### src/rtl/router_pkt_tx_if.sv
// Packet-source bus between the local requester and router_pkt_tx.
// ROUTER_PKT_TX_CORRUPT_EN adds the corrupt_parity request bit.
interface router_pkt_tx_if;
  logic       start;
  logic [1:0] dest_addr;
  logic [5:0] payload_len;
  logic [7:0] pay_data;
  logic       pay_valid;
  logic       pay_ready;
  logic       busy;
  logic [7:0] data_out;
  logic       packet_valid;
  logic       tx_active;
  logic       done;
  logic       req_err;
`ifdef ROUTER_PKT_TX_CORRUPT_EN
  logic       corrupt_parity;
`endif

  modport master (
`ifdef ROUTER_PKT_TX_CORRUPT_EN
    output corrupt_parity,
`endif
    output start, dest_addr, payload_len, pay_data, pay_valid, busy,
    input  pay_ready, data_out, packet_valid, tx_active, done, req_err
  );

  modport slave (
`ifdef ROUTER_PKT_TX_CORRUPT_EN
    input  corrupt_parity,
`endif
    input  start, dest_addr, payload_len, pay_data, pay_valid, busy,
    output pay_ready, data_out, packet_valid, tx_active, done, req_err
  );
endinterface

### src/rtl/router_pkt_tx.sv
// Buffers one payload, then sends header, payload and XOR parity to the router.
// ROUTER_PKT_TX_CORRUPT_EN enables latched parity inversion for error injection.
module router_pkt_tx (
  input  logic           clk,
  input  logic           reset,
  router_pkt_tx_if.slave bus
);

  typedef enum logic [2:0] {
    S_IDLE, S_LOAD, S_HEADER, S_PAYLOAD, S_PARITY, S_GAP
  } state_t;

  state_t     state_reg;
  logic [5:0] len_reg;
  logic [1:0] addr_reg;
  logic [5:0] count_reg;
  logic [5:0] idx_reg;
  logic [7:0] parity_reg;
  logic [7:0] data_out_reg;
  logic       packet_valid_reg;
  logic       pay_ready_reg;
  logic       tx_active_reg;
  logic       done_reg;
  logic       req_err_reg;

  logic [7:0] buffer_mem [0:62];
  logic [7:0] rd_data_reg;
  logic [6:0] rd_addr_next;
  logic [5:0] rd_addr;
  logic       wr_en;
  logic [7:0] header;
  logic [7:0] parity_out;

  assign header = {len_reg, addr_reg};
  assign wr_en  = (state_reg == S_LOAD) && bus.pay_valid && pay_ready_reg;

`ifdef ROUTER_PKT_TX_CORRUPT_EN
  logic corrupt_reg;
  assign parity_out = corrupt_reg ? ~parity_reg : parity_reg;
`else
  assign parity_out = parity_reg;
`endif

  // Read one entry ahead of the bus so the next payload byte is waiting in
  // rd_data_reg when the current one is released.
  always_comb begin
    rd_addr_next = 7'd0;
    case (state_reg)
      S_HEADER:  rd_addr_next = bus.busy ? 7'd0 : 7'd1;
      S_PAYLOAD: rd_addr_next = {1'b0, idx_reg} + (bus.busy ? 7'd1 : 7'd2);
      default:   rd_addr_next = 7'd0;
    endcase
    rd_addr = (rd_addr_next > 7'd62) ? 6'd0 : rd_addr_next[5:0];
  end

  // Write-through bypass covers len=1, where entry 0 is written on the same
  // edge it must be read.
  always_ff @(posedge clk) begin
    if (wr_en) begin
      buffer_mem[count_reg] <= bus.pay_data;
    end
    if (wr_en && (count_reg == rd_addr)) begin
      rd_data_reg <= bus.pay_data;
    end else begin
      rd_data_reg <= buffer_mem[rd_addr];
    end
  end

  always_ff @(posedge clk) begin
    if (reset) begin
      state_reg        <= S_IDLE;
      len_reg          <= 6'd0;
      addr_reg         <= 2'd0;
      count_reg        <= 6'd0;
      idx_reg          <= 6'd0;
      parity_reg       <= 8'd0;
      data_out_reg     <= 8'd0;
      packet_valid_reg <= 1'b0;
      pay_ready_reg    <= 1'b0;
      tx_active_reg    <= 1'b0;
      done_reg         <= 1'b0;
      req_err_reg      <= 1'b0;
`ifdef ROUTER_PKT_TX_CORRUPT_EN
      corrupt_reg      <= 1'b0;
`endif
    end else begin
      done_reg    <= 1'b0;
      req_err_reg <= 1'b0;
      case (state_reg)
        S_IDLE: begin
          if (bus.start) begin
            if ((bus.payload_len != 6'd0) && (bus.dest_addr != 2'd3)) begin
              len_reg       <= bus.payload_len;
              addr_reg      <= bus.dest_addr;
              count_reg     <= 6'd0;
              idx_reg       <= 6'd0;
              parity_reg    <= {bus.payload_len, bus.dest_addr};
              pay_ready_reg <= 1'b1;
              tx_active_reg <= 1'b1;
`ifdef ROUTER_PKT_TX_CORRUPT_EN
              corrupt_reg   <= bus.corrupt_parity;
`endif
              state_reg     <= S_LOAD;
            end else begin
              req_err_reg <= 1'b1;
            end
          end
        end
        S_LOAD: begin
          if (wr_en) begin
            count_reg  <= count_reg + 6'd1;
            parity_reg <= parity_reg ^ bus.pay_data;
            if (count_reg == (len_reg - 6'd1)) begin
              pay_ready_reg    <= 1'b0;
              data_out_reg     <= header;
              packet_valid_reg <= 1'b1;
              state_reg        <= S_HEADER;
            end
          end
        end
        S_HEADER: begin
          if (!bus.busy) begin
            data_out_reg <= rd_data_reg;
            idx_reg      <= 6'd0;
            state_reg    <= S_PAYLOAD;
          end
        end
        S_PAYLOAD: begin
          if (!bus.busy) begin
            if (idx_reg == (len_reg - 6'd1)) begin
              data_out_reg     <= parity_out;
              packet_valid_reg <= 1'b0;
              state_reg        <= S_PARITY;
            end else begin
              data_out_reg <= rd_data_reg;
              idx_reg      <= idx_reg + 6'd1;
            end
          end
        end
        S_PARITY: begin
          data_out_reg     <= 8'd0;
          packet_valid_reg <= 1'b0;
          done_reg         <= 1'b1;
          state_reg        <= S_GAP;
        end
        S_GAP: begin
          tx_active_reg <= 1'b0;
          state_reg     <= S_IDLE;
        end
        default: state_reg <= S_IDLE;
      endcase
    end
  end

  assign bus.data_out     = data_out_reg;
  assign bus.packet_valid = packet_valid_reg;
  assign bus.pay_ready    = pay_ready_reg;
  assign bus.tx_active    = tx_active_reg;
  assign bus.done         = done_reg;
  assign bus.req_err      = req_err_reg;

endmodule

### src/flat_wrapper.sv
// flat-port wrapper written by rule: the top's interface ports become plain ports
module router_pkt_tx_flat 
  (clk, reset, bus_start, bus_dest_addr, bus_payload_len, bus_pay_data, bus_pay_valid, bus_busy, bus_pay_ready, bus_data_out, bus_packet_valid, bus_tx_active, bus_done, bus_req_err);
  router_pkt_tx_if bus_i ();
  input  logic clk;
  input  logic reset;
  input wire logic [$bits(bus_i.start)-1:0] bus_start;
  input wire logic [$bits(bus_i.dest_addr)-1:0] bus_dest_addr;
  input wire logic [$bits(bus_i.payload_len)-1:0] bus_payload_len;
  input wire logic [$bits(bus_i.pay_data)-1:0] bus_pay_data;
  input wire logic [$bits(bus_i.pay_valid)-1:0] bus_pay_valid;
  input wire logic [$bits(bus_i.busy)-1:0] bus_busy;
  output wire logic [$bits(bus_i.pay_ready)-1:0] bus_pay_ready;
  output wire logic [$bits(bus_i.data_out)-1:0] bus_data_out;
  output wire logic [$bits(bus_i.packet_valid)-1:0] bus_packet_valid;
  output wire logic [$bits(bus_i.tx_active)-1:0] bus_tx_active;
  output wire logic [$bits(bus_i.done)-1:0] bus_done;
  output wire logic [$bits(bus_i.req_err)-1:0] bus_req_err;
  assign bus_i.start = bus_start;
  assign bus_i.dest_addr = bus_dest_addr;
  assign bus_i.payload_len = bus_payload_len;
  assign bus_i.pay_data = bus_pay_data;
  assign bus_i.pay_valid = bus_pay_valid;
  assign bus_i.busy = bus_busy;
  assign bus_pay_ready = bus_i.pay_ready;
  assign bus_data_out = bus_i.data_out;
  assign bus_packet_valid = bus_i.packet_valid;
  assign bus_tx_active = bus_i.tx_active;
  assign bus_done = bus_i.done;
  assign bus_req_err = bus_i.req_err;
  router_pkt_tx u_core (.clk(clk), .reset(reset), .bus(bus_i));
endmodule
### config.mk
export PLATFORM = asap7
export DESIGN_NAME = router_pkt_tx_flat
export DESIGN_NICKNAME = d
export VERILOG_FILES = /design/src/rtl/router_pkt_tx_if.sv /design/src/rtl/router_pkt_tx.sv /design/src/flat_wrapper.sv
export SDC_FILE = /design/constraint.sdc
export NUM_CORES = 1
export LEC_CHECK = 0
export ABC_AREA = 1
export BUFFER_PORTS_ARGS = -buffer_cell BUFx4_ASAP7_75t_R
export CAP_MARGIN = 30
export CORE_MARGIN = 1
export CORE_UTILIZATION = 50
export CORNER = BC
export CTS_CLUSTER_SIZE = 8
export DETAILED_ROUTE_END_ITERATION = 6
export PLACE_DENSITY = 0.76
export SLEW_MARGIN = 10
export SYNTH_ARGS = -nofsm -noshare
export SYNTH_HDL_FRONTEND = slang
export SYNTH_SLANG_ARGS = --single-unit
export TNS_END_PERCENT = 30
### constraint.sdc
# times in ps, capacitances in fF
create_clock -name clk -period 410 [get_ports clk]
set_input_delay 61.5 -clock clk [delete_from_list [all_inputs] [get_ports clk]]
set_output_delay 61.5 -clock clk [all_outputs]
set_load 1 [all_outputs]
==> results of run 1 <==
==> power by group through the flow <==
stage | Sequential, uW | Clock [uW] | Combinational (uW)
after floorplan | 2330 | 0 | 1140
after global placement | 2350 | 0 | 1280
after detailed placement | 2350 | 0 | 1290
after CTS | 2310 | 2650 | 1300
after global routing | 2310 | 2730 | 1350
final | 2300 | 2650 | 1300
==> metal layers <==
layer / GRT usage, % / vias up / share of wire, %
M7: 0 / - / 0
M6: 0 / 2 / 0.020
M4: 2.88 / 167 / 12
M3: 24.3 / 1727 / 49
M2: 29.1 / 16100 / 37
M1: - / 11200 / -
M5: 2.14 / 4 / 2.0
==> synthesized netlist by cell type (4+ instances only) <==
master      n
BUFx2     187
AOI21x1   124
XNOR2x2     9
OAI21x1   292
INVx2       4
INVx1     450
NAND3x1    33
BUFx6f     18
NOR2x2      7
NOR3x1     23
NOR2x1    644
AO21x1    448
AND4x1      4
AOI211x1   42
AND2x2     19
OA21x2    202
NAND2x2     5
AO22x1      4
DFFHQNx1  556
NAND2x1   371
BUFx3      24
XOR2x2     17
BUFx4f     24
AND3x1     39
==> how the worst max path moves through the flow <==
stage,to,startpoint
after global routing,u_core.rd_data_reg[7],u_core.idx_reg[0]
after global placement,u_core.rd_data_reg[6],bus_busy
final,u_core.rd_data_reg[3],u_core.idx_reg[0]
after detailed placement,u_core.rd_data_reg[4],bus_busy
after floorplan,u_core.rd_data_reg[0],bus_busy
after CTS,u_core.rd_data_reg[6],u_core.state_reg[0]
==> logic make-up (layout without fill, tap and decap cells) <==
kind of cell | count (synthesis) | after routing
buffers and inverters | 711 | 681
AND/OR/NAND/NOR | 1152 | 1152
flip-flops | 556 | 556
XOR/XNOR | 26 | 26
AO/OA/AOI/OAI | 1120 | 1120
==> through the flow <==
stage	util (%)	hold slack [ps]	instance area, um2
CTS	53.5	0.543	457
global route	53.5	3.55	458
floorplan	-	34.1	431
detailed placement	50.4	36.1	431
global placement	50.4	36.2	431
finish	53.5	7.36	458
==> cell type report <==
cell class | count | area share [%]
clock inverter | 4 | 0.163
multi-input combinational | 2298 | 49.7
tap | 271 | 1.73
clock buffer | 82 | 5.46
inverter | 457 | 4.42
timing repair buffer | 138 | 3.13
sequential | 556 | 35.4
==> worst max-delay path, delay by kind of cell (launching register included) <==
family / cells / cell delay [ps]
and+or+nand+nor: 12 / 179
AOI/OAI and AO/OA: 4 / 70
DFF: 1 / 55
buffers and inverters: 2 / 46
==> repair_timing <==
action,4_1_cts,5_1_grt
hold buffers,8,0
setup endpoints to repair,0,8
setup buffers,0,2
gates resized for setup,0,1
hold endpoints to repair,8,0
==> summary.md, run 1 <==
| Metric | Value |
|---|---|
| Status | complete, no violations |
| Total power | 6260 uW |
| Final net count | 3551 |
| Period utilization | 97.0% |
| Sw frac | 28.4% |
| Worst reg-to-reg setup slack | 12 ps |
| Worst-path maximum fanout | 26 |
| Sink Count | 556 |
| Crit. End Element | flop |
| Syn nets | 3586 |
| Setup ws final | 12.3 ps |
| Max stage delay on crit path | 55 ps |
| Site Rows | 108 |
| Number of global-route vias before repair | 25200 |
| Pleak | 0.311 uW |
| Seq pwr share | 36.8% |
| Largest net degree at the start of global routing | 70 |
| GP Congestion | 0.614 |
| Post-synthesis sequential area ratio | 37.6% |
| Sw Pwr | 1780 uW |
| Wire length on M2 | 3650 um |
| H-Tree Depth | 3 |
| WL per Instance | 2.57 um |
| Simple-gate share of the synthesized area | 24.5% |
| Most frequent cells in the layout | NOR2x1, DFFHQNx1, AO21x1 |
| Power density of the placed cells | 13700 nW/um2 |
| Crit Path Class | flop to flop |
| DR WL M3 | 4770 um |
| Post-route ant nets | 0 |
| Layout cell share with drive strength beyond 1 | 14.2% |
| Filler cells | 4257 |
| Total CTS buffers | 79 |
| Register area | 162 um2 |
| Drt total wl | 9790 um |
| Die Span X | 31.3 um |
| Maximum VDD drop | 4680 uV |
| Ys Warns | 1 |
| Hold EP | u_core.bus.tx_active |
| Number of port buffers | 33 |
| Clock Skew | 8.84 ps |
| Worst-margin pin slew | 199 ps |
| Final non-filler cell total | 3806 |
| CTS max path bufs | 3 |
| ANT cells | 0 |
| Min-delay src | reset |
| Tot GR Track Use | 12.0% |
| Clock power share | 42.4% |
| Crit path DAT | 459 ps |
| Ys async rst share | 0% |
| Die H | 31.3 um |
| Area of the multi-input gates | 227 um2 |
| Area contributors post-synth | DFFHQNx1, NOR2x1, AO21x1 |
| Post-layout min period | 398 ps |
| RSZ-0062 raised after global routing | no |
| Hold/Removal Path Class | input port to flop |
| RR Startpoint | u_core.idx_reg[0] |
| DP Cell Count | 3710 |
| Synth unique cells | 34 |
| Clock transition at path regs | 8 ps |
| Max-slew headroom | 37.9% |
| #FFs+latches synth | 556 |
| Ys flop type | DFFHQNx1 |
| Clock latency on the worst-skew pair | 77 ps |
| Max-slew violation count | 0 |
| Die area | 983 um2 |
| Most used cell, CP | NOR2x1 |
| Synthesized instance count | 3565 |
| Maxcap violations | 0 |
| GRT overflow | 0 |
| Drt initial violations | 473 |
| Drt pass-1 iters | 4 |
| Fmax | 2.51 GHz |
| CP cell instances | NAND2x2, NAND2x2, NOR2x1, NAND2x1, NAND2x1, NOR2x1, AOI21x1, NAND2x2, BUFx6f, BUFx6f, AO21x1, AOI21x1, NOR2x1, NOR2x1, NOR2x1, NOR2x1, OAI21x1, NAND2x1 |
| Hold path depth | 2 |
| Post-DP HPWL | 6410 um |
| Routed vias | 29200 |
| DP Worst Slack | 12.9 ps |
| M4 Wirelength | 1180 um |
| Crit Reg-Reg Endpoint | u_core.rd_data_reg[3] |
| Adder-Cell Fraction of Synth Area | 0% |
| Logic pwr share | 20.8% |
| Clock root buffer | BUFx8 |
| CTS tree | built |
| Most common cell after layout, fill and taps aside | NOR2x1 |
| Startpoint Class | flop |
| Drt via density | 7.67 |
| Compound-gate portion of the synthesized area | 27.2% |
| Syn Area/Cell | 0.121 um2 |
| Final number of setup-violating endpoints | 0 |
| Synthesized cell area | 431 um2 |
| Final Hold Fails | 0 |
| Core area | 855 um2 |
| Internal power | 4480 uW |
| DRC Markers | 0 |
| Slowest CP cell | DFFHQNx1 |
| Area grow syn2layout | 6.24% |
| # IOs | 34 |
| Largest family of logic cells by synthesized area | compound AO/OA/AOI/OAI gates |
| Post-synth top area share | 37.6% |
| Top reg by flops | u_core.buffer_mem |
| Worst-case reg-to-reg path depth | 18 |
| Setup tns final | 0 ps |
| First-pass GRT wire length | 14600 um |
| Max reg flops | 504 |
| Yosys top cell by area | DFFHQNx1 |
| Initial core utilization | 50.4% |
| XOR/XNOR share of the synthesized area | 0.968% |
| Worst EP required | 471 ps |
No activity file was read; power rests on OpenSTA's default activity.
==> run 2: changes to the inputs <==
--- a/config.mk
+++ b/config.mk
@@ -8,12 +8,14 @@
 export ABC_AREA = 1
 export BUFFER_PORTS_ARGS = -buffer_cell BUFx4_ASAP7_75t_R
 export CAP_MARGIN = 30
+export CELL_PAD_IN_SITES_DETAIL_PLACEMENT = 1
+export CELL_PAD_IN_SITES_GLOBAL_PLACEMENT = 2
 export CORE_MARGIN = 1
-export CORE_UTILIZATION = 50
+export CORE_UTILIZATION = 42
 export CORNER = BC
 export CTS_CLUSTER_SIZE = 8
 export DETAILED_ROUTE_END_ITERATION = 6
-export PLACE_DENSITY = 0.76
+export PLACE_DENSITY = 0.9
 export SLEW_MARGIN = 10
 export SYNTH_ARGS = -nofsm -noshare
 export SYNTH_HDL_FRONTEND = slang
==> run 2 against run 1 <==
Net effect:
- critical path depth is 1 lower
- first-iteration DRC count is 3.6% higher
- via count is 0.21% lower
- total power is 0.16% higher
- critical endpoint is now u_core.rd_data_reg[2]
- clock power hardly changed
- critical path type unchanged
- maximum frequency is 0.68% higher
- sequential power hardly changed
- die area is 18% higher
- final cell count is 0.42% higher
- worst hold slack better by 0.25 ps
- register-to-register slack better by 3 ps
==> summary.md, run 2 (synthesized netlist as in run 1, its figures left out) <==
| Metric | Value |
|---|---|
| Status | complete, no violations |
| Drt pass-1 iters | 6 (+2) |
| Post-DP HPWL | 7020 um (+9.5%) |
| GRT overflow | 0 (unchanged) |
| CP cell instances | NAND2x2, NAND2x2, NOR2x1, NAND2x1, NAND2x1, NOR2x1, AOI21x1, NAND2x2, BUFx24, NOR2x1, OAI21x1, OAI21x1, OAI21x1, NOR2x1, NOR2x1, OAI21x1, NAND2x1 |
| DP Worst Slack | -6.57 ps (-19.5 ps) |
| Initial core utilization | 42.3% (-8.1 points) |
| DRC Markers | 0 (unchanged) |
| Max-slew headroom | 48.3% (+10 points) |
| Max reg flops | 504 (unchanged) |
| Finished Core Util | 45.1% (-8.5 points) |
| Final Hold Fails | 0 (unchanged) |
| Crit Path Class | flop to flop |
| Drt initial violations | 490 (+3.6%) |
| Post-layout min period | 395 ps (-2.68 ps) |
| RSZ-0062 raised after global routing | yes |
| Crit path DAT | 458 ps (about the same) |
| Number of global-route vias before repair | 26400 (+4.6%) |
| Core area | 1020 um2 (+19%) |
| Filler cells | 6485 (+52%) |
| CTS tree | built |
| Number of port buffers | 33 (unchanged) |
| Area of the multi-input gates | 227 um2 (about the same) |
| Setup tns final | 0 ps (unchanged) |
| GP Congestion | 0.584 (-4.9%) |
| Layout cell share with drive strength beyond 1 | 14.1% (-0.16 points) |
| Maxcap violations | 0 (unchanged) |
| Setup ws final | 15.0 ps (+2.68 ps) |
| Site Rows | 118 (+9.3%) |
| Crit Reg-Reg Endpoint | u_core.rd_data_reg[2] |
| Final number of setup-violating endpoints | 0 (unchanged) |
| Die H | 34.0 um (+8.5%) |
| DP Cell Count | 3726 (+0.43%) |
| RR Startpoint | u_core.idx_reg[0] |
| Clock latency on the worst-skew pair | 77 ps (about the same) |
| Startpoint Class | flop |
| First-pass GRT wire length | 15700 um (+7.5%) |
| Worst-path maximum fanout | 44 (+69%) |
| Drt total wl | 10600 um (+8.4%) |
| Largest net degree at the start of global routing | 70 (unchanged) |
| # IOs | 34 (unchanged) |
| Worst-margin pin slew | 166 ps (-33.3 ps) |
| Die area | 1160 um2 (+18%) |
| Fmax | 2.53 GHz (+0.68%) |
| Register area | 162 um2 (about the same) |
| Area grow syn2layout | 6.56% |
| Critical Path Start | u_core.idx_reg[0] |
| Hold_ws | 7.61 ps (+0.253 ps) |
| DR WL M3 | 5240 um (+10%) |
| CTS max path bufs | 3 (unchanged) |
| M4 Wirelength | 827 um (-30%) |
| Max-slew violation count | 0 (unchanged) |
| Most used cell, CP | NOR2x1 |
| Clock Skew | 8.71 ps (-0.124 ps) |
| Slowest CP cell | DFFHQNx2 |
| Maximum VDD drop | 4190 uV (-10%) |
| Hold/Removal Path Class | input port to flop |
| Max stage delay on crit path | 53 ps (-3 ps) |
| Final net count | 3542 (-0.25%) |
| Die Span X | 34.0 um (+8.5%) |
| Sink Count | 556 (unchanged) |
| Post-route ant nets | 0 (unchanged) |
| Total CTS buffers | 79 (unchanged) |
| Clock transition at path regs | 8 ps (about the same) |
| Most common cell after layout, fill and taps aside | NOR2x1 |
| Most frequent cells in the layout | NOR2x1, DFFHQNx1, AO21x1 |
| Clock root buffer | BUFx8 |
| WL per Instance | 2.78 um (+7.9%) |
| Wire length on M2 | 4360 um (+19%) |
| H-Tree Depth | 3 (unchanged) |
| Worst EP required | 473 ps (+2 ps) |
| Routed vias | 29100 (-0.21%) |
| Top reg by flops | u_core.buffer_mem |
| Crit. End Element | flop |
| Tot GR Track Use | 11.0% (-1.0 points) |
| ANT cells | 0 (unchanged) |
| Final non-filler cell total | 3822 (+0.42%) |
| Drt via density | 7.62 (-0.63%) |
| Period utilization | 96.3% (-0.65 points) |
| Worst-case reg-to-reg path depth | 17 (-1) |
| Power density of the placed cells | 13700 nW/um2 (-0.14%) |
| Pleak | 0.314 uW (+0.79%) |
| Critical Path End | u_core.rd_data_reg[2] |
| Worst reg-to-reg setup slack | 15 ps (+3 ps) |
==> run 2: cell count changes in the layout (fill, tap and decap cells not counted), sizes merged <==
| cell | before | now |
|---|---|---|
| BUF | 220 | 210 |
| INV | 460 | 462 |
| CKINVDC | 1 | 0 |
==> run 2: area by class of cell <==
type	instances	area share (%)
Tap cell	296	1.88
Timing Repair Buffer	129	3.33
Clock inverter	5	0.143
Clock buffer	81	5.38
Multi-Input combinational cell	2298	49.5
Inverter	457	4.41
Sequential cell	556	35.3
==> run 2: metrics by stage <==
| stage | total power, uW | cell area, um2 |
|---|---|---|
| after CTS | 6280 | 458 |
| after floorplan | 3470 | 431 |
| final | 6270 | 459 |
| after global placement | 3670 | 433 |
| after detailed placement | 3670 | 433 |
| after global routing | 6420 | 459 |
==> run 2: routing by layer <==
layer  part of all wire (%)  GRT usage [%]
M2                       41           26.4
M3                       49           23.0
M7                        0              0
M6                        0              0
M4                      7.8           1.91
M5                      1.7           1.74
==> run 2: worst min-delay path by stage <==
stage                                        from                      end  slack, ps  cells past startpoint
final                          bus_payload_len[4]        u_core.len_reg[4]          8                      2
after global routing           bus_payload_len[4]        u_core.len_reg[4]          1                      2
after CTS                      bus_payload_len[2]        u_core.len_reg[2]       0.03                      2
after detailed placement  u_core.bus.packet_valid  u_core.bus.packet_valid         37                      1
after global placement    u_core.buffer_mem[0][5]  u_core.buffer_mem[0][5]         37                      1
after floorplan           u_core.buffer_mem[0][5]  u_core.buffer_mem[0][5]         34                      1
==> run 2: what timing repair did <==
item                                    in CTS  in global routing
resized for setup                            0                  3
endpoints found under the setup margin       0                  8
hold endpoints to repair                     6                  0
setup buffers                                0                  4
hold buffers                                 6                  0
==> run 2: power breakdown <==
part,internal (uW),switching [uW]
Clock,1700,929
Sequential,2230,71.0
Combinational,536,796
==> run 2: critical path: cells and delay by family, from the launching register on <==
kind	cells	cell delay (ps)
compound gates	5	71
simple gates	11	183
flops	1	53
buf+inv	1	29
==> run 3: changes to the inputs <==
--- a/config.mk
+++ b/config.mk
@@ -5,17 +5,16 @@
 export SDC_FILE = /design/constraint.sdc
 export NUM_CORES = 1
 export LEC_CHECK = 0
-export ABC_AREA = 1
 export BUFFER_PORTS_ARGS = -buffer_cell BUFx4_ASAP7_75t_R
 export CAP_MARGIN = 30
 export CELL_PAD_IN_SITES_DETAIL_PLACEMENT = 1
 export CELL_PAD_IN_SITES_GLOBAL_PLACEMENT = 2
 export CORE_MARGIN = 1
-export CORE_UTILIZATION = 42
+export CORE_UTILIZATION = 46
 export CORNER = BC
 export CTS_CLUSTER_SIZE = 8
 export DETAILED_ROUTE_END_ITERATION = 6
-export PLACE_DENSITY = 0.9
+export PLACE_DENSITY = 0.94
 export SLEW_MARGIN = 10
 export SYNTH_ARGS = -nofsm -noshare
 export SYNTH_HDL_FRONTEND = slang
==> constraint.sdc (replaced) <==
# times in ps, capacitances in fF
create_clock -name clk -period 460 [get_ports clk]
set_input_delay 69 -clock clk [delete_from_list [all_inputs] [get_ports clk]]
set_output_delay 69 -clock clk [all_outputs]
set_load 1 [all_outputs]
==> run 3 against run 2 <==
Net effect:
- first-iteration DRC count is 4.1% lower
- combinational power is 47% lower
- setup slack better by 27 ps
- total power is 19% lower
- worst hold slack better by 0.38 ps
- area after synthesis is 14% lower
- clock-buffer cell count is 1 lower
- clock power is 9.9% lower
- via count is 11% lower
- design area is 15% lower
- largest cell class unchanged
==> summary.md, run 3 <==
| Metric | Value |
|---|---|
| M4 usage | 2.49% (+0.58 points) |
| Worst EP required | 522 ps (+49 ps) |
| Setup bufs post-CTS | 0 (unchanged) |
| Synthesized cell area | 370 um2 (-14%) |
| Max-slew headroom | 38.5% (-9.7 points) |
| Worst-margin pin slew | 197 ps (+31.1 ps) |
| Max-slew violation count | 0 (unchanged) |
| Clock root buffer | BUFx8 |
| M3 Use GR | 25.0% (+2.0 points) |
| Number of global-route vias before repair | 23600 (-11%) |
| # IOs | 34 (unchanged) |
| Area of the multi-input gates | 187 um2 (-18%) |
| GP Congestion | 0.594 (+1.7%) |
| Die H | 30.4 um (-11%) |
| WL per Instance | 3.20 um (+15%) |
| Final net count | 2703 (-24%) |
| Post-CTS Hold Buffers | 0 (-6) |
| Sw frac | 25.3% (-3.3 points) |
| Crit. End Element | flop |
| Post-CTS resize count | 0 (unchanged) |
| Post-route ant nets | 0 (unchanged) |
| Clock Skew | 8.50 ps (-0.211 ps) |
| Number of port buffers | 33 (unchanged) |
| Area grow syn2layout | 5.99% |
| First-pass GRT wire length | 13900 um (-11%) |
| H-Tree Depth | 3 (unchanged) |
| RSZ-0062 raised after global routing | no |
| GR Layer Usage M2 | 28.3% (+1.9 points) |
| Total power | 5090 uW (-19%) |
| Yosys top cell by area | DFFHQNx1 |
| Syn Area/Cell | 0.133 um2 (+10%) |
| Maxcap violations | 0 (unchanged) |
| Tot GR Track Use | 12.0% (+1.0 points) |
| Min-delay src | bus_start |
| ANT cells | 0 (unchanged) |
| Total CTS buffers | 79 (unchanged) |
| Logic pwr share | 13.8% (-7.4 points) |
| Worst-path maximum fanout | 26 (-41%) |
| Drt via density | 8.74 (+15%) |
| CTS tree | built |
| Startpoint Class | flop |
| Crit Reg-Reg Endpoint | u_core.rd_data_reg[1] |
| Clock transition at path regs | 8 ps (about the same) |
| Final number of setup-violating endpoints | 0 (unchanged) |
| Site Rows | 104 (-12%) |
| Drt initial violations | 470 (-4.1%) |
| Seq pwr share | 39.7% (+3.0 points) |
| Post-layout min period | 419 ps (+23.5 ps) |
| Worst reg-to-reg setup slack | 41 ps (+27 ps) |
| Post-synthesis sequential area ratio | 43.8% (+6.2 points) |
| Crit path DAT | 481 ps (+23 ps) |
| Fmax | 2.39 GHz (-5.6%) |
| Clock power share | 46.5% (+4.5 points) |
| Clock latency on the worst-skew pair | 78 ps (about the same) |
| Syn nets | 2793 (-22%) |
| CTS max path bufs | 3 (unchanged) |
| Top reg by flops | u_core.buffer_mem |
| Synth unique cells | 43 (+26%) |
| Pleak | 0.269 uW (-14%) |
| Status | complete, no violations |
| Hold EP | u_core.bus.req_err |
| RR Startpoint | u_core.state_reg[1] |
| Die area | 922 um2 (-20%) |
| Routed vias | 25800 (-11%) |
| Synth cell count leaders | AO21x1, DFFHQNx1, NOR2x1, BUFx2, AND2x2 |
| Crit Path Class | flop to flop |
| Most frequent cells in the layout | AO21x1, DFFHQNx1, NOR2x1 |
| Internal power | 3800 uW (-15%) |
| Ys Warns | 1 (unchanged) |
| Drt pass-1 iters | 5 (-1) |
| Period utilization | 91.0% (-5.4 points) |
| Post-DP HPWL | 5910 um (-16%) |
| Largest net degree at the start of global routing | 67 (-4.3%) |
| #FFs+latches synth | 556 (unchanged) |
| Layout cell share with drive strength beyond 1 | 21.2% (+7.2 points) |
| DRC Markers | 0 (unchanged) |
| Post-synth top area share | 43.8% (+6.2 points) |
| Hold/Removal Path Class | input port to flop |
| Power density of the placed cells | 13000 nW/um2 (-5.1%) |
| Core area | 795 um2 (-22%) |
| Hold path depth | 2 (unchanged) |
| Most Crowded Layer GR | M2 |
| Top-count cell post-synth | AO21x1 |
| Sink Count | 556 (unchanged) |
| GRT overflow | 0 (unchanged) |
| Final Hold Fails | 0 (unchanged) |
| Filler cells | 4775 (-26%) |
| Synthesized instance count | 2772 (-22%) |
| Register area | 162 um2 (about the same) |
| Sw Pwr | 1290 uW (-28%) |
| Most common cell after layout, fill and taps aside | AO21x1 |
| Critical Path Start | u_core.state_reg[1] |
| Maximum VDD drop | 5030 uV (+20%) |
| Initial core utilization | 46.6% (+4.3 points) |
| Area contributors post-synth | DFFHQNx1, AO21x1, NOR2x1 |
| Die Span X | 30.4 um (-11%) |
| Max reg flops | 504 (unchanged) |
| Ys flop type | DFFHQNx1 |
| Drt total wl | 9420 um (-11%) |
| Worst-case reg-to-reg path depth | 10 (-7) |
| Ys async rst share | 0% (unchanged) |
| Setup tns final | 0 ps (unchanged) |
## run 3: changes by cell type after synthesis, moves of 101 or more
cell     change
AO21x1     +244
NAND2x1    -327
AOI21x1    -101
NOR2x1     -128
INVx1      -406
AND2x2     +127
OAI21x1    -281
## run 3: metrics by stage
stage          hold slack, ps  util, %  std cells  cell area (um2)  setup slack, ps
6_report                 7.99     49.4       2949              392             41.5
5_1_grt                  2.32     49.4       2949              392             31.6
4_1_cts                  1.01     49.4       2949              392             54.6
3_5_place_dp             37.7     46.1       2862              366             51.8
3_3_place_gp             36.3     46.1       2862              366             53.8
2_1_floorplan            34.1        -       2772              370              114
## run 3: area by class of cell
class | count | share of cell area, %
Clock buffer | 80 | 6.21
Clock inverter | 7 | 0.450
Inverter | 45 | 0.506
Multi-Input combinational cell | 1932 | 47.8
Sequential cell | 556 | 41.3
Tap cell | 261 | 1.94
Timing Repair Buffer | 68 | 1.77
## run 3: cell families after synthesis
family / synth area share (%)
buffers and inverters: 5.54
flip-flops: 43.8
AND/OR/NAND/NOR: 19.6
AO/OA/AOI/OAI: 30.4
XOR/XNOR: 0.694
## run 3: routing by layer
metal	routed length, um	vias up
M6	0	0
M5	205	2
M4	977	170
M7	0	-
M3	4680	1593
M2	3570	14500
M1	-	9464
## run 3: how the worst max path moves through the flow
stage | to | slack [ps] | cells after the start
detailed placement | u_core.rd_data_reg[5] | 52 | 12
finish | u_core.rd_data_reg[1] | 41 | 10
global placement | u_core.rd_data_reg[5] | 54 | 12
CTS | u_core.rd_data_reg[1] | 55 | 10
global route | u_core.rd_data_reg[1] | 32 | 10
floorplan | u_core.rd_data_reg[3] | 114 | 12
## run 3: worst max-delay path: stages (launching register included)
cell and delay [ps]:
DFFHQNx1 57, OR3x1 53, NOR3x1 47, AO31x2 36
BUFx6f 31, BUFx3 34, AND2x2 19, AO21x1 15
OA211x2 25, OAI22x1 16, AO221x2 25
## run 3: power groups by stage
stage | clock (uW) | combinational (uW) | sequential [uW]
after global routing | 2440 | 728 | 2020
after global placement | 0 | 689 | 2060
after detailed placement | 0 | 696 | 2060
after CTS | 2370 | 699 | 2020
after floorplan | 0 | 610 | 2030
final | 2370 | 702 | 2020
